$ cat src/rtl/axi_slave_wburst_gen.sv
// AXI4 slave write-burst engine: walks a W burst into a memory port
// and raises a B-channel response request when the burst completes.
module axi_slave_wburst_gen (
  input  logic        clk,
  input  logic        s_axi_aresetn,
  input  logic        aw_start,
  input  logic [31:0] aw_addr,
  input  logic [7:0]  aw_len,
  input  logic [2:0]  aw_size,
  input  logic [1:0]  aw_burst,
  input  logic [11:0] aw_id,
  input  logic        s_axi_wvalid,
  input  logic [31:0] s_axi_wdata,
  input  logic [3:0]  s_axi_wstrb,
  input  logic        s_axi_wlast,
  output logic        write_ready,
  input  logic        mem_ready,
  output logic        mem_we,
  output logic [31:0] mem_addr,
  output logic [31:0] mem_wdata,
  output logic [3:0]  mem_wstrb,
  output logic        b_req,
  output logic [11:0] b_id,
  output logic [1:0]  b_resp,
  input  logic        b_done,
  output logic        busy
);

  typedef enum logic [1:0] {
    IDLE,
    DATA,
    RESP
  } state_t;

  state_t      state;
  logic [31:0] addr_q;
  logic [7:0]  len_q;
  logic [7:0]  cnt_q;
  logic [2:0]  size_q;
  logic [1:0]  burst_q;
  logic [11:0] id_q;
  logic        err_q;

  logic        beat;
  logic        last;
  logic        wrap_ok;
  logic        start_err;
  logic [31:0] bytes;
  logic [31:0] mask;
  logic [31:0] inc;
  logic [31:0] next_addr;

  assign beat    = (state == DATA) & s_axi_wvalid & mem_ready;
  assign last    = (cnt_q == len_q);
  assign bytes   = 32'd1 << size_q;
  assign mask    = ((32'(len_q) + 32'd1) << size_q) - 32'd1;
  assign inc     = addr_q + bytes;
  assign wrap_ok = (len_q == 8'd1) | (len_q == 8'd3)
                 | (len_q == 8'd7) | (len_q == 8'd15);

  // Setup errors that are knowable from the AW fields alone.
  assign start_err = (aw_size > 3'd2)
                   | (aw_burst == 2'b11)
                   | ((aw_burst == 2'b10)
                      & ~((aw_len == 8'd1) | (aw_len == 8'd3)
                        | (aw_len == 8'd7) | (aw_len == 8'd15)));

  // Next beat address; bad WRAP and reserved bursts fall back to INCR.
  always_comb begin
    next_addr = inc;
    unique case (1'b1)
      (burst_q == 2'b00):
        next_addr = addr_q;
      ((burst_q == 2'b10) & wrap_ok):
        next_addr = (addr_q & ~mask) | (inc & mask);
      default:
        next_addr = inc;
    endcase
  end

  assign write_ready = (state == DATA) & mem_ready;
  assign mem_we      = beat & (size_q <= 3'd2);
  assign mem_addr    = addr_q;
  assign mem_wdata   = s_axi_wdata;
  assign mem_wstrb   = s_axi_wstrb;
  assign busy        = (state != IDLE);
  assign b_req       = (state == RESP);
  assign b_id        = id_q;
  assign b_resp      = (b_req & err_q) ? 2'b10 : 2'b00;

  // Burst FSM with latched AW context, beat counter and error flag.
  always_ff @(posedge clk or negedge s_axi_aresetn) begin
    if (!s_axi_aresetn) begin
      state   <= IDLE;
      addr_q  <= '0;
      len_q   <= '0;
      cnt_q   <= '0;
      size_q  <= '0;
      burst_q <= '0;
      id_q    <= '0;
      err_q   <= 1'b0;
    end else begin
      unique case (state)
        IDLE: begin
          if (aw_start) begin
            addr_q  <= aw_addr;
            len_q   <= aw_len;
            size_q  <= aw_size;
            burst_q <= aw_burst;
            id_q    <= aw_id;
            cnt_q   <= '0;
            err_q   <= start_err;
            state   <= DATA;
          end
        end
        DATA: begin
          if (beat) begin
            addr_q <= next_addr;
            cnt_q  <= cnt_q + 8'd1;
            if (s_axi_wlast != last)
              err_q <= 1'b1;
            if (last)
              state <= RESP;
          end
        end
        RESP: begin
          if (b_done)
            state <= IDLE;
        end
        default: state <= IDLE;
      endcase
    end
  end

endmodule

$ cat config.mk
export PLATFORM = asap7
export DESIGN_NAME = axi_slave_wburst_gen
export DESIGN_NICKNAME = d
export VERILOG_FILES = /design/src/rtl/axi_slave_wburst_gen.sv
export SDC_FILE = /design/constraint.sdc
export NUM_CORES = 1
export LEC_CHECK = 0
export BUFFER_PORTS_ARGS = -buffer_cell BUFx2_ASAP7_75t_R
export CAP_MARGIN = 40
export CORE_ASPECT_RATIO = 1.25
export CORE_MARGIN = 1
export CORE_UTILIZATION = 58
export CORNER = BC
export DETAILED_ROUTE_END_ITERATION = 10
export PLACE_DENSITY = 0.95
export SETUP_SLACK_MARGIN = 50.0
export SYNTH_ARGS = -nofsm -noshare
export SYNTH_HDL_FRONTEND = slang
export SYNTH_SLANG_ARGS = --single-unit
$ cat constraint.sdc
# times in ps, capacitances in fF
create_clock -name clk -period 770 [get_ports clk]
set_clock_uncertainty 5 [all_clocks]
set_input_delay 115.5 -clock clk [delete_from_list [all_inputs] [get_ports clk]]
set_output_delay 115.5 -clock clk [all_outputs]
set_load 2 [all_outputs]
==> flow_summary.toml, run 1 <==
[finish]
drive_gt1_share_pct = 32.0
num_antenna_cells = 0
final_area_um2 = 97.0
multi_input_area_um2 = 51.3
fin_cells = 925
area_delta_synth_final_pct = 12.1
layout.nets = 922
fillCellCount = 763
register_area_um2 = 25.8

[critical_path]
crit_family = "simple AND/OR/NAND/NOR gates"
cpPeakStageDelay_ps = 78
crit_path_end_kind = "register"
worst-path-buf-inv = 1
worstPathRequired_ps = 809
start_kind = "register"
worstSetupPathType = "reg2reg"
worstPathArrival_ps = 448
crit_fanout = 46
crit_chain = "INVx1 > AND2x2 > AND3x1 > NOR2x1 > OA211x2 > OA21x2"
critPathSlowestCell = "DFFASRHQNx1"

[detailed_routing]
dr_total_vias = 7149
first_iter_violations = 202
drc = 0
routedWlPerCell_um = 2.12
ant_nets = 0
routed_wl_um = 1970
first_pass_iters = 4
viasPerCell = 7.73

[floorplan]
die_w_um = 12.9
rows = 50
initial_utilization_pct = 59.0
io_pins = 186
die_h_um = 15.7
die-area_um2 = 202
coreArea_um2 = 147

[sta]
setup_tns_ps = 0
rsz0062_at_grt = "no"
finalHoldViolCount = 0
setup_violations = 0
holdWs_ps = 41.6
maxSlewViolCount = 0
tightest_slew_ps = 170
max-slew-margin-rel_pct = 47.0
finalCriticalPeriod_ps = 409
fmax_mhz = 2450
fin_crit_sh_pct = 53.1

[synthesis]
ys_warn_count = 1
syn_area_per_cell_um2 = 0.121
synth-seq-cells = 68
ys_async_sr_fraction_pct = 100
synthCells = 712
yosys_most_used_dff = "DFFASRHQNx1"
synth.yosys.seq_area_share_pct = 29.8
yosysUniqueCellTypes = 39
synth_area_um2 = 86.5

[clock_network]
cts_resized = 0
insertion_delay_ps = 48
clk_path_buf_depth = 2
cts_sinks = 68
holdBufCountCts = 0
numCtsBuffers = 9
cts_root_buf = "BUFx4"
cts_tree = "done"
cts_setup_buffers = 0
htreeDepth = 3
cts.clk_slew.worst_paths_ps = 17

[grt]
grtUsageTotal_pct = 11.7
grt_max_degree = 53
gr-total-overflow = 0
grt_pass1_vias = 6465
grt_pass1_wl_um = 3100

[status]
status = "completed"

[flow_run]
cap_violations = 0

[placed_design]
port_buffers = 112
gp_congestion = 0.586
dp_cells = 910
placed_area_um2 = 95.1
hpwl_um = 1460

[worst_hold_path]
hp-class = "reg2reg"

[power]
cellPowerDensity_nw_per_um2 = 12100
p_leak_nw = 51.9
ir_worst_vdd_mv = 4.41
[stage by stage]
| step | utilization (%) | worst slack [ps] | total power (W) |
|---|---|---|---|
| 5_1_grt | 66.2 | 353 | 0.00120 |
| 2_1_floorplan | - | 423 | 0.000961 |
| 3_3_place_gp | 64.3 | 328 | 0.00104 |
| 6_report | 66.2 | 361 | 0.00117 |
| 3_5_place_dp | 64.9 | 374 | 0.00105 |
| 4_1_cts | 66.2 | 371 | 0.00116 |
[registers in the layout, indices dropped and copies added, names as in the netlist]
signal and flops:
b_id 12, mem_addr 32, burst_q 2, state 2, err_q 1, cnt_q 8, size_q 3, len_q 8
[placed cells by master, fill, tap and decap left out, drive strengths merged, types with 11 or more instances in the layout]
master | Yosys | routed
OA21 | 29 | 29
OR3 | 59 | 59
AOI21 | 11 | 11
AO32 | 11 | 11
INV | 65 | 67
NAND2 | 29 | 29
TIEHI | 1 | 68
OA211 | 19 | 19
OAI21 | 16 | 16
XNOR2 | 21 | 21
AND3 | 35 | 35
AND2 | 29 | 29
OR2 | 19 | 19
NOR2 | 47 | 47
OR4 | 20 | 20
AO21 | 76 | 76
BUF | 86 | 130
DFFASRHQN | 68 | 68
[power breakdown]
| part | internal (W) | leakage, nW | total (W) | switching [W] |
|---|---|---|---|---|
| Combinational | 0.000384 | 42.5 | 0.000744 | 0.000360 |
| Sequential | 0.000206 | 7.79 | 0.000316 | 0.000110 |
| Clock | 0.0000584 | 1.58 | 0.000108 | 0.0000500 |
| Total | 0.000648 | 51.9 | 0.00117 | 0.000520 |
[layer usage]
metal	wire length (um)	track usage (%)	vias to the layer above
M7	0	0	-
M6	1	0.288	0
M5	82	3.98	18
M4	296	3.78	147
M3	1010	25.0	678
M2	572	24.2	3691
M1	-	-	2615
[synthesized netlist by cell type (2+ instances only)]
library cell	n	area, um2
AO21x1	76	6.65
AOI22x1	4	0.583
AO211x2	3	0.700
OA21x2	29	2.96
OR5x1	8	0.933
OA22x2	4	0.583
AND3x1	34	2.97
NAND3x1	4	0.642
NOR2x1	47	4.11
AO221x1	7	1.02
AO31x2	2	0.467
OA31x2	3	0.656
INVx1	64	2.80
OR4x1	20	2.04
NAND2x1	29	2.54
OAI21x1	16	1.87
AOI21x1	11	1.28
BUFx6f	2	0.292
NOR3x1	4	0.642
OR3x1	59	5.16
OR2x2	19	1.66
XNOR2x2	21	3.37
AND4x1	8	0.816
AO22x1	4	0.525
AO32x1	11	1.28
OAI22x1	6	0.875
OA211x2	19	2.22
BUFx2	81	5.90
DFFASRHQNx1	68	25.8
AND5x1	3	0.350
AOI211x1	8	1.40
AND2x2	29	2.54
BUFx3	3	0.262
[path summary, 6_finish.rpt]
check                                          from                       end  slack (ps)  cells past startpoint
max in group asynchronous             s_axi_aresetn      cnt_q[5]$_DFFE_PN0P_         613                      3
min in group asynchronous             s_axi_aresetn   mem_addr[6]$_DFFE_PN0P_          81                      2
hold reg to reg            mem_addr[11]$_DFFE_PN0P_  mem_addr[11]$_DFFE_PN0P_          42                      1
setup reg to reg               state[0]$_DFFE_PN0P_   mem_addr[8]$_DFFE_PN0P_         361                      6
setup / recovery               state[0]$_DFFE_PN0P_   mem_addr[8]$_DFFE_PN0P_         361                      6
hold / removal             mem_addr[11]$_DFFE_PN0P_  mem_addr[11]$_DFFE_PN0P_          42                      1
[cell families after synthesis]
logic type / after synthesis / synth area share [%]
compound gates: 203 / 26.7
xor+xnor: 22 / 4.08
fa+ha+maj: 1 / 0.236
buf+inv: 151 / 10.8
flops: 68 / 29.8
other cells: 2 / 0.101
simple gates: 265 / 28.3
[layout make-up]
type,count,share of cell area [%]
Clock inverter,2,0.180
Tap cell,100,3.01
Clock buffer,13,1.79
Tie cell,69,3.11
Timing Repair Buffer,117,9.47
Inverter,65,2.95
Multi-Input combinational cell,491,52.9
Sequential cell,68,26.6
[worst register-to-register path: cells and delay by family, from the launching register on]
family          cells  stage delay, ps
compound gates      2              87
simple gates        3             178
buf+inv             1              57
flops               1              78
Power figures use the tool's default switching activity.
==> run 2, diff against run 1 <==
--- a/config.mk
+++ b/config.mk
@@ -5,14 +5,15 @@
 export SDC_FILE = /design/constraint.sdc
 export NUM_CORES = 1
 export LEC_CHECK = 0
+export ABC_AREA = 1
 export BUFFER_PORTS_ARGS = -buffer_cell BUFx2_ASAP7_75t_R
 export CAP_MARGIN = 40
 export CORE_ASPECT_RATIO = 1.25
 export CORE_MARGIN = 1
-export CORE_UTILIZATION = 58
+export CORE_UTILIZATION = 55
 export CORNER = BC
 export DETAILED_ROUTE_END_ITERATION = 10
-export PLACE_DENSITY = 0.95
+export PLACE_DENSITY = 0.94
 export SETUP_SLACK_MARGIN = 50.0
 export SYNTH_ARGS = -nofsm -noshare
 export SYNTH_HDL_FRONTEND = slang
==> constraint.sdc (replaced) <==
# times in ps, capacitances in fF
create_clock -name clk -period 400 [get_ports clk]
set_clock_uncertainty 5 [all_clocks]
set_input_delay 60 -clock clk [delete_from_list [all_inputs] [get_ports clk]]
set_output_delay 60 -clock clk [all_outputs]
set_load 2 [all_outputs]
==> run 2 against run 1 <==
Worst setup slack worse by 290 ps. Clock-buffer cell count stayed put. Sequential power grew 86%. Final cell count is 3.2% higher. Via count fell by 8.9%. Fmax up 25%. Power grew 110%. First-iteration DRC count is 34% lower. Area after synthesis about the same. Cell area increased by 0.32%. Worst hold slack got worse by 23 ps. Critical endpoint is now mem_addr[27]$_DFFE_PN0P_. Highest routed layer unchanged.
==> flow_summary.toml, run 2 <==
[sta]
finalCriticalPeriod_ps = 327
tightest_slew_ps = 145
finalHoldViolCount = 0
setup_tns_ps = 0
setup_violations = 0
holdWs_ps = 18.6
fin_crit_sh_pct = 81.7
rsz0062_at_grt = "no"
setup_ws_ps = 73.1
maxSlewViolCount = 0
max-slew-margin-rel_pct = 54.8
fmax_mhz = 3060

[critical_path]
worstSetupPathType = "reg2reg"
worstPathRequired_ps = 428
start_kind = "register"
crit_fanout = 14
crit_chain = "INVx2 > NOR2x1 > NAND2x2 > FAx1 > INVx1 > NOR2x1 > OA21x2 > AOI21x1 > NOR2x2 > NAND2x1 > NOR2x1 > AOI21x1 > OAI21x1 > AOI22x1"
critPathSlowestCell = "DFFASRHQNx1"
crit_path_end_kind = "register"
worstPathArrival_ps = 355
crit_top_cell = "NOR2x1"
cpPeakStageDelay_ps = 56

[finish]
finish.utilization_pct = 63.2
drive_gt1_share_pct = 28.7
area_delta_synth_final_pct = 12.4
mostFrequentLayoutCells = "114 x BUFx2, 98 x INVx1, 82 x AO21x1"
largest_reg_flops = 32
final_area_um2 = 97.3
fillCellCount = 800
layout.nets = 949
final_common_cell = "BUFx2"
num_antenna_cells = 0

[synthesis]
ys_async_sr_fraction_pct = 100
synth-seq-cells = 68
synthTopCellsByArea = "DFFASRHQNx1 30%, AO21x1 8.3%, NOR2x1 7.7%"
synth_common_cells = "98 x INVx1, 82 x AO21x1, 76 x NOR2x1"
ys_warn_count = 1
yosysTopAreaCellShare_pct = 29.8
syn_area_per_cell_um2 = 0.120
synthCells = 719
synth.yosys.seq_area_share_pct = 29.8
yosysTopAreaCell = "DFFASRHQNx1"
yosys_most_used_dff = "DFFASRHQNx1"
yosysUniqueCellTypes = 51
synth_area_um2 = 86.5
yosysMostFrequentCell = "INVx1"

[clock_network]
cts_resized = 0
cts_tree = "done"
cts_sinks = 68
insertion_delay_ps = 47
clk_path_buf_depth = 2
cts_root_buf = "BUFx4"
holdBufCountCts = 0
htreeDepth = 3
numCtsBuffers = 9
cts_setup_buffers = 0
cts.clk_slew.worst_paths_ps = 17

[placed_design]
gp_congestion = 0.578
port_buffers = 112
dp_worst_setup_slack_ps = 77.5
placed_area_um2 = 95.6
hpwl_um = 1470

[grt]
grtUsagem2_pct = 22.5
use_m4_pct = 3.11
grt_max_degree = 40
grt_pass1_wl_um = 2910
grt_busiest_layer = "M2"
grt_pass1_vias = 6201
gr-total-overflow = 0
gr-usage-m3_pct = 22.1
grtUsageTotal_pct = 10.5

[detailed_routing]
routed_wl_um = 1820
first_iter_violations = 133
dr_total_vias = 6514
first_pass_iters = 4
viasPerCell = 6.82
drc = 0
routedWlPerCell_um = 1.91
ant_nets = 0

[status]
status = "completed"

[floorplan]
die_h_um = 16.0
initial_utilization_pct = 56.2
die-area_um2 = 212
die_w_um = 13.2
rows = 51
coreArea_um2 = 154
io_pins = 186

[flow_run]
cap_violations = 0

[power]
ir_worst_vdd_mv = 9.76
cellPowerDensity_nw_per_um2 = 24800
p_leak_nw = 48.7

[worst_hold_path]
hp-class = "in2reg"
## run 2: final cells by class
type,count,area (um2),area share (%)
sequential,68,25.8,26.5
multi-input combinational,473,49.8,51.2
tie,69,3.02,3.10
tap,102,2.97,3.06
clock inverter,3,0.233,0.240
inverter,107,4.91,5.05
clock buffer,13,1.47,1.51
timing repair buffer,120,9.10,9.35
## run 2: stage by stage
stage,cells,power [W]
after detailed placement,939,0.00222
after CTS,955,0.00241
after global routing,955,0.00249
after global placement,938,0.00220
final,955,0.00241
after floorplan,786,0.00204
## run 2: critical path, delay by kind of cell, from the launching register on
family,cells,cell delay [ps]
buffers and inverters,2,46
adder cells (fa/ha/maj),1,16
AND/OR/NAND/NOR,6,107
AO/OA/AOI/OAI,5,78
flip-flops,1,56
## run 2: final timing paths
check	from	end	slack (ps)	cells after the start
worst max-delay path	size_q[2]$_DFFE_PN0P_	mem_addr[27]$_DFFE_PN0P_	73	14
max in group asynchronous	s_axi_aresetn	state[1]$_DFFE_PN0P_	299	2
worst max register to register	size_q[2]$_DFFE_PN0P_	mem_addr[27]$_DFFE_PN0P_	73	14
worst min register to register	mem_addr[21]$_DFFE_PN0P_	mem_addr[21]$_DFFE_PN0P_	35	1
worst min-delay path	aw_id[8]	b_id[8]$_DFFE_PN0P_	19	2
min in group asynchronous	s_axi_aresetn	mem_addr[30]$_DFFE_PN0P_	27	1
## run 2: metal layers
metal,vias up,routed length (um)
M2,3399,570
M5,24,63
M4,98,242
M7,-,0
M6,0,3
M1,2513,-
M3,480,944
## run 2: cells by family (layout without fill, tap and decap cells)
| group | Yosys count | count (layout) | share of synthesized area, % |
|---|---|---|---|
| adders and majority gates | 1 | 1 | 0.236 |
| buffers and inverters | 176 | 243 | 12.6 |
| and+or+nand+nor | 225 | 225 | 25.4 |
| DFF | 68 | 68 | 29.8 |
| xor gates and xnor gates | 25 | 25 | 4.68 |
| other | 2 | 69 | 0.101 |
| AOI/OAI and AO/OA | 222 | 222 | 27.3 |
## run 2: power breakdown
part | switching [W] | leakage, nW | internal [W]
logic | 0.000921 | 39.6 | 0.000714
registers | 0.000166 | 7.78 | 0.000420
clock network | 0.0000960 | 1.32 | 0.0000919
total | 0.00118 | 48.7 | 0.00123
==> run 3, diff against run 2 <==
--- a/config.mk
+++ b/config.mk
@@ -10,10 +10,10 @@
 export CAP_MARGIN = 40
 export CORE_ASPECT_RATIO = 1.25
 export CORE_MARGIN = 1
-export CORE_UTILIZATION = 55
+export CORE_UTILIZATION = 49
 export CORNER = BC
 export DETAILED_ROUTE_END_ITERATION = 10
-export PLACE_DENSITY = 0.94
+export PLACE_DENSITY = 0.89
 export SETUP_SLACK_MARGIN = 50.0
 export SYNTH_ARGS = -nofsm -noshare
 export SYNTH_HDL_FRONTEND = slang
==> constraint.sdc (replaced) <==
# times in ps, capacitances in fF
create_clock -name clk -period 274 [get_ports clk]
set_clock_uncertainty 5 [all_clocks]
set_input_delay 41.1 -clock clk [delete_from_list [all_inputs] [get_ports clk]]
set_output_delay 41.1 -clock clk [all_outputs]
set_load 2 [all_outputs]
==> run 3 against run 2 <==
The flow now finishes with violations (setup timing). Clock-buffer cell count did not move. Worst setup slack got worse by 85 ps. Highest routed layer unchanged. Combinational power increased by 87%. Critical endpoint is now mem_addr[26]$_DFFE_PN0P_. Via count is 12% higher. Largest cell class unchanged. Non-clock buffer count up 127. Register-to-register slack worse by 85 ps. Final cell count grew 14%. Die area grew 11%. Power increased by 72%. Sequential power grew 36%.
==> flow_summary.toml, run 3 (same netlist as run 2, synthesis figures left out) <==
[power]
share_seq_of_total_power_pct = 19.3
cellPowerDensity_nw_per_um2 = 37000
power.internal_w = 0.00224
p_sw_w = 0.00192
p_leak_nw = 64.0
comb_power_share_pct = 73.2
p_total_w = 0.00415
ir_worst_vdd_mv = 8.88
clockPowerShare_pct = 7.5
p_sw_share_pct = 46.2

[detailed_routing]
drc = 0
topRoutingLayerUsed = "M6"
dr_total_vias = 7323
first_pass_iters = 4
first_iter_violations = 217
route.m4.wl_um = 234
routedWlPerCell_um = 1.98
viasPerCell = 6.74
routed_wl_um = 2160
wl_m3_um = 1210
ant_nets = 0
wl_m2_um = 636

[critical_path]
r2r_cells = 11
start_kind = "register"
timing.rr.end = "mem_addr[26]$_DFFE_PN0P_"
crit_fanout = 6
worstPathArrival_ps = 314
worstPathRequired_ps = 302
r2r_start = "size_q[2]$_DFFE_PN0P_"
crit_path_end_kind = "register"
rrSetupSlack_ps = -12
worstSetupPathType = "reg2reg"

[floorplan]
rows = 54
die_h_um = 16.9
io_pins = 186
die_w_um = 13.9
coreArea_um2 = 172
die-area_um2 = 234
initial_utilization_pct = 50.2

[worst_hold_path]
hold_depth = 3
hp-class = "in2reg"
hold_path_end = "mem_addr[18]$_DFFE_PN0P_"
hp-start = "aw_addr[18]"

[placed_design]
hpwl_um = 1550
gp_congestion = 0.580
port_buffers = 112

[sta]
finalCriticalPeriod_ps = 286
max-slew-margin-rel_pct = 57.1
fmax_mhz = 3500
tightest_slew_ps = 137
finalHoldViolCount = 0
setup_violations = 22
fin_crit_sh_pct = 104
rsz0062_at_grt = "yes"
setup_tns_ps = -154
maxSlewViolCount = 0
setup_ws_ps = -12.1

[finish]
largest_reg_flops = 32
area_delta_synth_final_pct = 29.8
final_common_cell = "BUFx2"
drive_gt1_share_pct = 40.7
mostFrequentLayoutCells = "130 x BUFx2, 89 x INVx1, 81 x AO21x1"
num_antenna_cells = 0
layout.nets = 1076

[clock_network]
insertion_delay_ps = 48
numCtsBuffers = 9
clk_path_buf_depth = 2
cts_root_buf = "BUFx4"
htreeDepth = 3
cts_sinks = 68
cts_tree = "done"
cts.clk_slew.worst_paths_ps = 18

[status]
status = "finished, violations left"
violations = "setup timing"

[grt]
grtUsageTotal_pct = 11.1
gr-total-overflow = 0
grt_max_degree = 40
grt_pass1_wl_um = 3320
grt_pass1_vias = 6886

[flow_run]
cap_violations = 0
-- run 3: cell count changes in the layout (fill, tap and decap cells not counted), moves of 3 or more --
cell and delta:
INVx2 +4, NOR2x1 -6, BUFx6f +34, AND3x1 -3
NOR2x2 +6, NAND2x1 -5, INVx1 -9, AND3x4 +3
NAND2x2 +5, BUFx2 +16, BUFx3 +73
-- run 3: what timing repair did --
action / 4_1_cts / 5_1_grt
setup endpoints to repair: 39 / 40
pin swaps: 26 / 23
cloned: 2 / 1
setup buffers: 33 / 15
resized for setup: 50 / 29
endpoints found under the hold margin: 11 / 10
hold buffers: 11 / 10
-- run 3: area by class of cell --
cell class	instances	area [um2]
flip-flops and latches	68	25.8
clock inverters	2	0.160
well taps	108	3.15
inverters	107	5.19
fillers	693	60.1
multi-input cells	473	51.2
repair buffers	247	22.1
tie cells	69	3.02
clock buffers	13	1.79
-- run 3: per-stage QoR --
step	instances	setup slack (ps)	cell area, um2	utilization [%]	hold WS (ps)
global route	1087	-19.3	112	65.2	0.216
detailed placement	1000	-10.6	101	58.7	35.0
CTS	1061	-8.09	109	63.3	0.240
floorplan	786	-8.28	90.1	-	19.2
finish	1087	-12.1	112	65.2	1.91
global placement	1000	-3.96	101	58.7	34.6
-- run 3: worst max-delay path by stage --
| stage | start | cells after the start | slack, ps | to |
|---|---|---|---|---|
| 6_report | size_q[2]$_DFFE_PN0P_ | 11 | -12 | mem_addr[26]$_DFFE_PN0P_ |
| 5_1_grt | size_q[0]$_DFFE_PN0P_ | 14 | -19 | mem_addr[18]$_DFFE_PN0P_ |
| 4_1_cts | size_q[0]$_DFFE_PN0P_ | 14 | -8 | mem_addr[18]$_DFFE_PN0P_ |
| 3_5_place_dp | size_q[0]$_DFFE_PN0P_ | 14 | -11 | mem_addr[26]$_DFFE_PN0P_ |
| 3_3_place_gp | size_q[0]$_DFFE_PN0P_ | 14 | -4 | mem_addr[26]$_DFFE_PN0P_ |
| 2_1_floorplan | size_q[0]$_DFFE_PN0P_ | 14 | -8 | mem_addr[26]$_DFFE_PN0P_ |
-- run 3: routing by layer --
layer | track usage [%] | vias to the layer above
M5 | 2.89 | 16
M7 | 0 | -
M2 | 21.6 | 3877
M1 | - | 2765
M3 | 25.7 | 540
M4 | 2.83 | 125
M6 | 0.271 | 0
-- run 3: power groups by stage --
| stage | sequential (W) | combinational (W) | clock (W) |
|---|---|---|---|
| finish | 0.000801 | 0.00304 | 0.000312 |
| global route | 0.000810 | 0.00315 | 0.000325 |
| CTS | 0.000796 | 0.00290 | 0.000312 |
| detailed placement | 0.000806 | 0.00269 | 0 |
| global placement | 0.000804 | 0.00266 | 0 |
| floorplan | 0.000780 | 0.00223 | 0 |
-- run 3: worst max-delay path: stages (launching register included) --
cell	delay [ps]
DFFASRHQNx1	56
BUFx2	25
OR4x1	29
AND2x2	20
AND2x2	17
AND2x2	17
AND3x4	21
OAI21x1	18
NOR2x2	20
AO21x1	20
AND3x1	13
OAI21x1	9
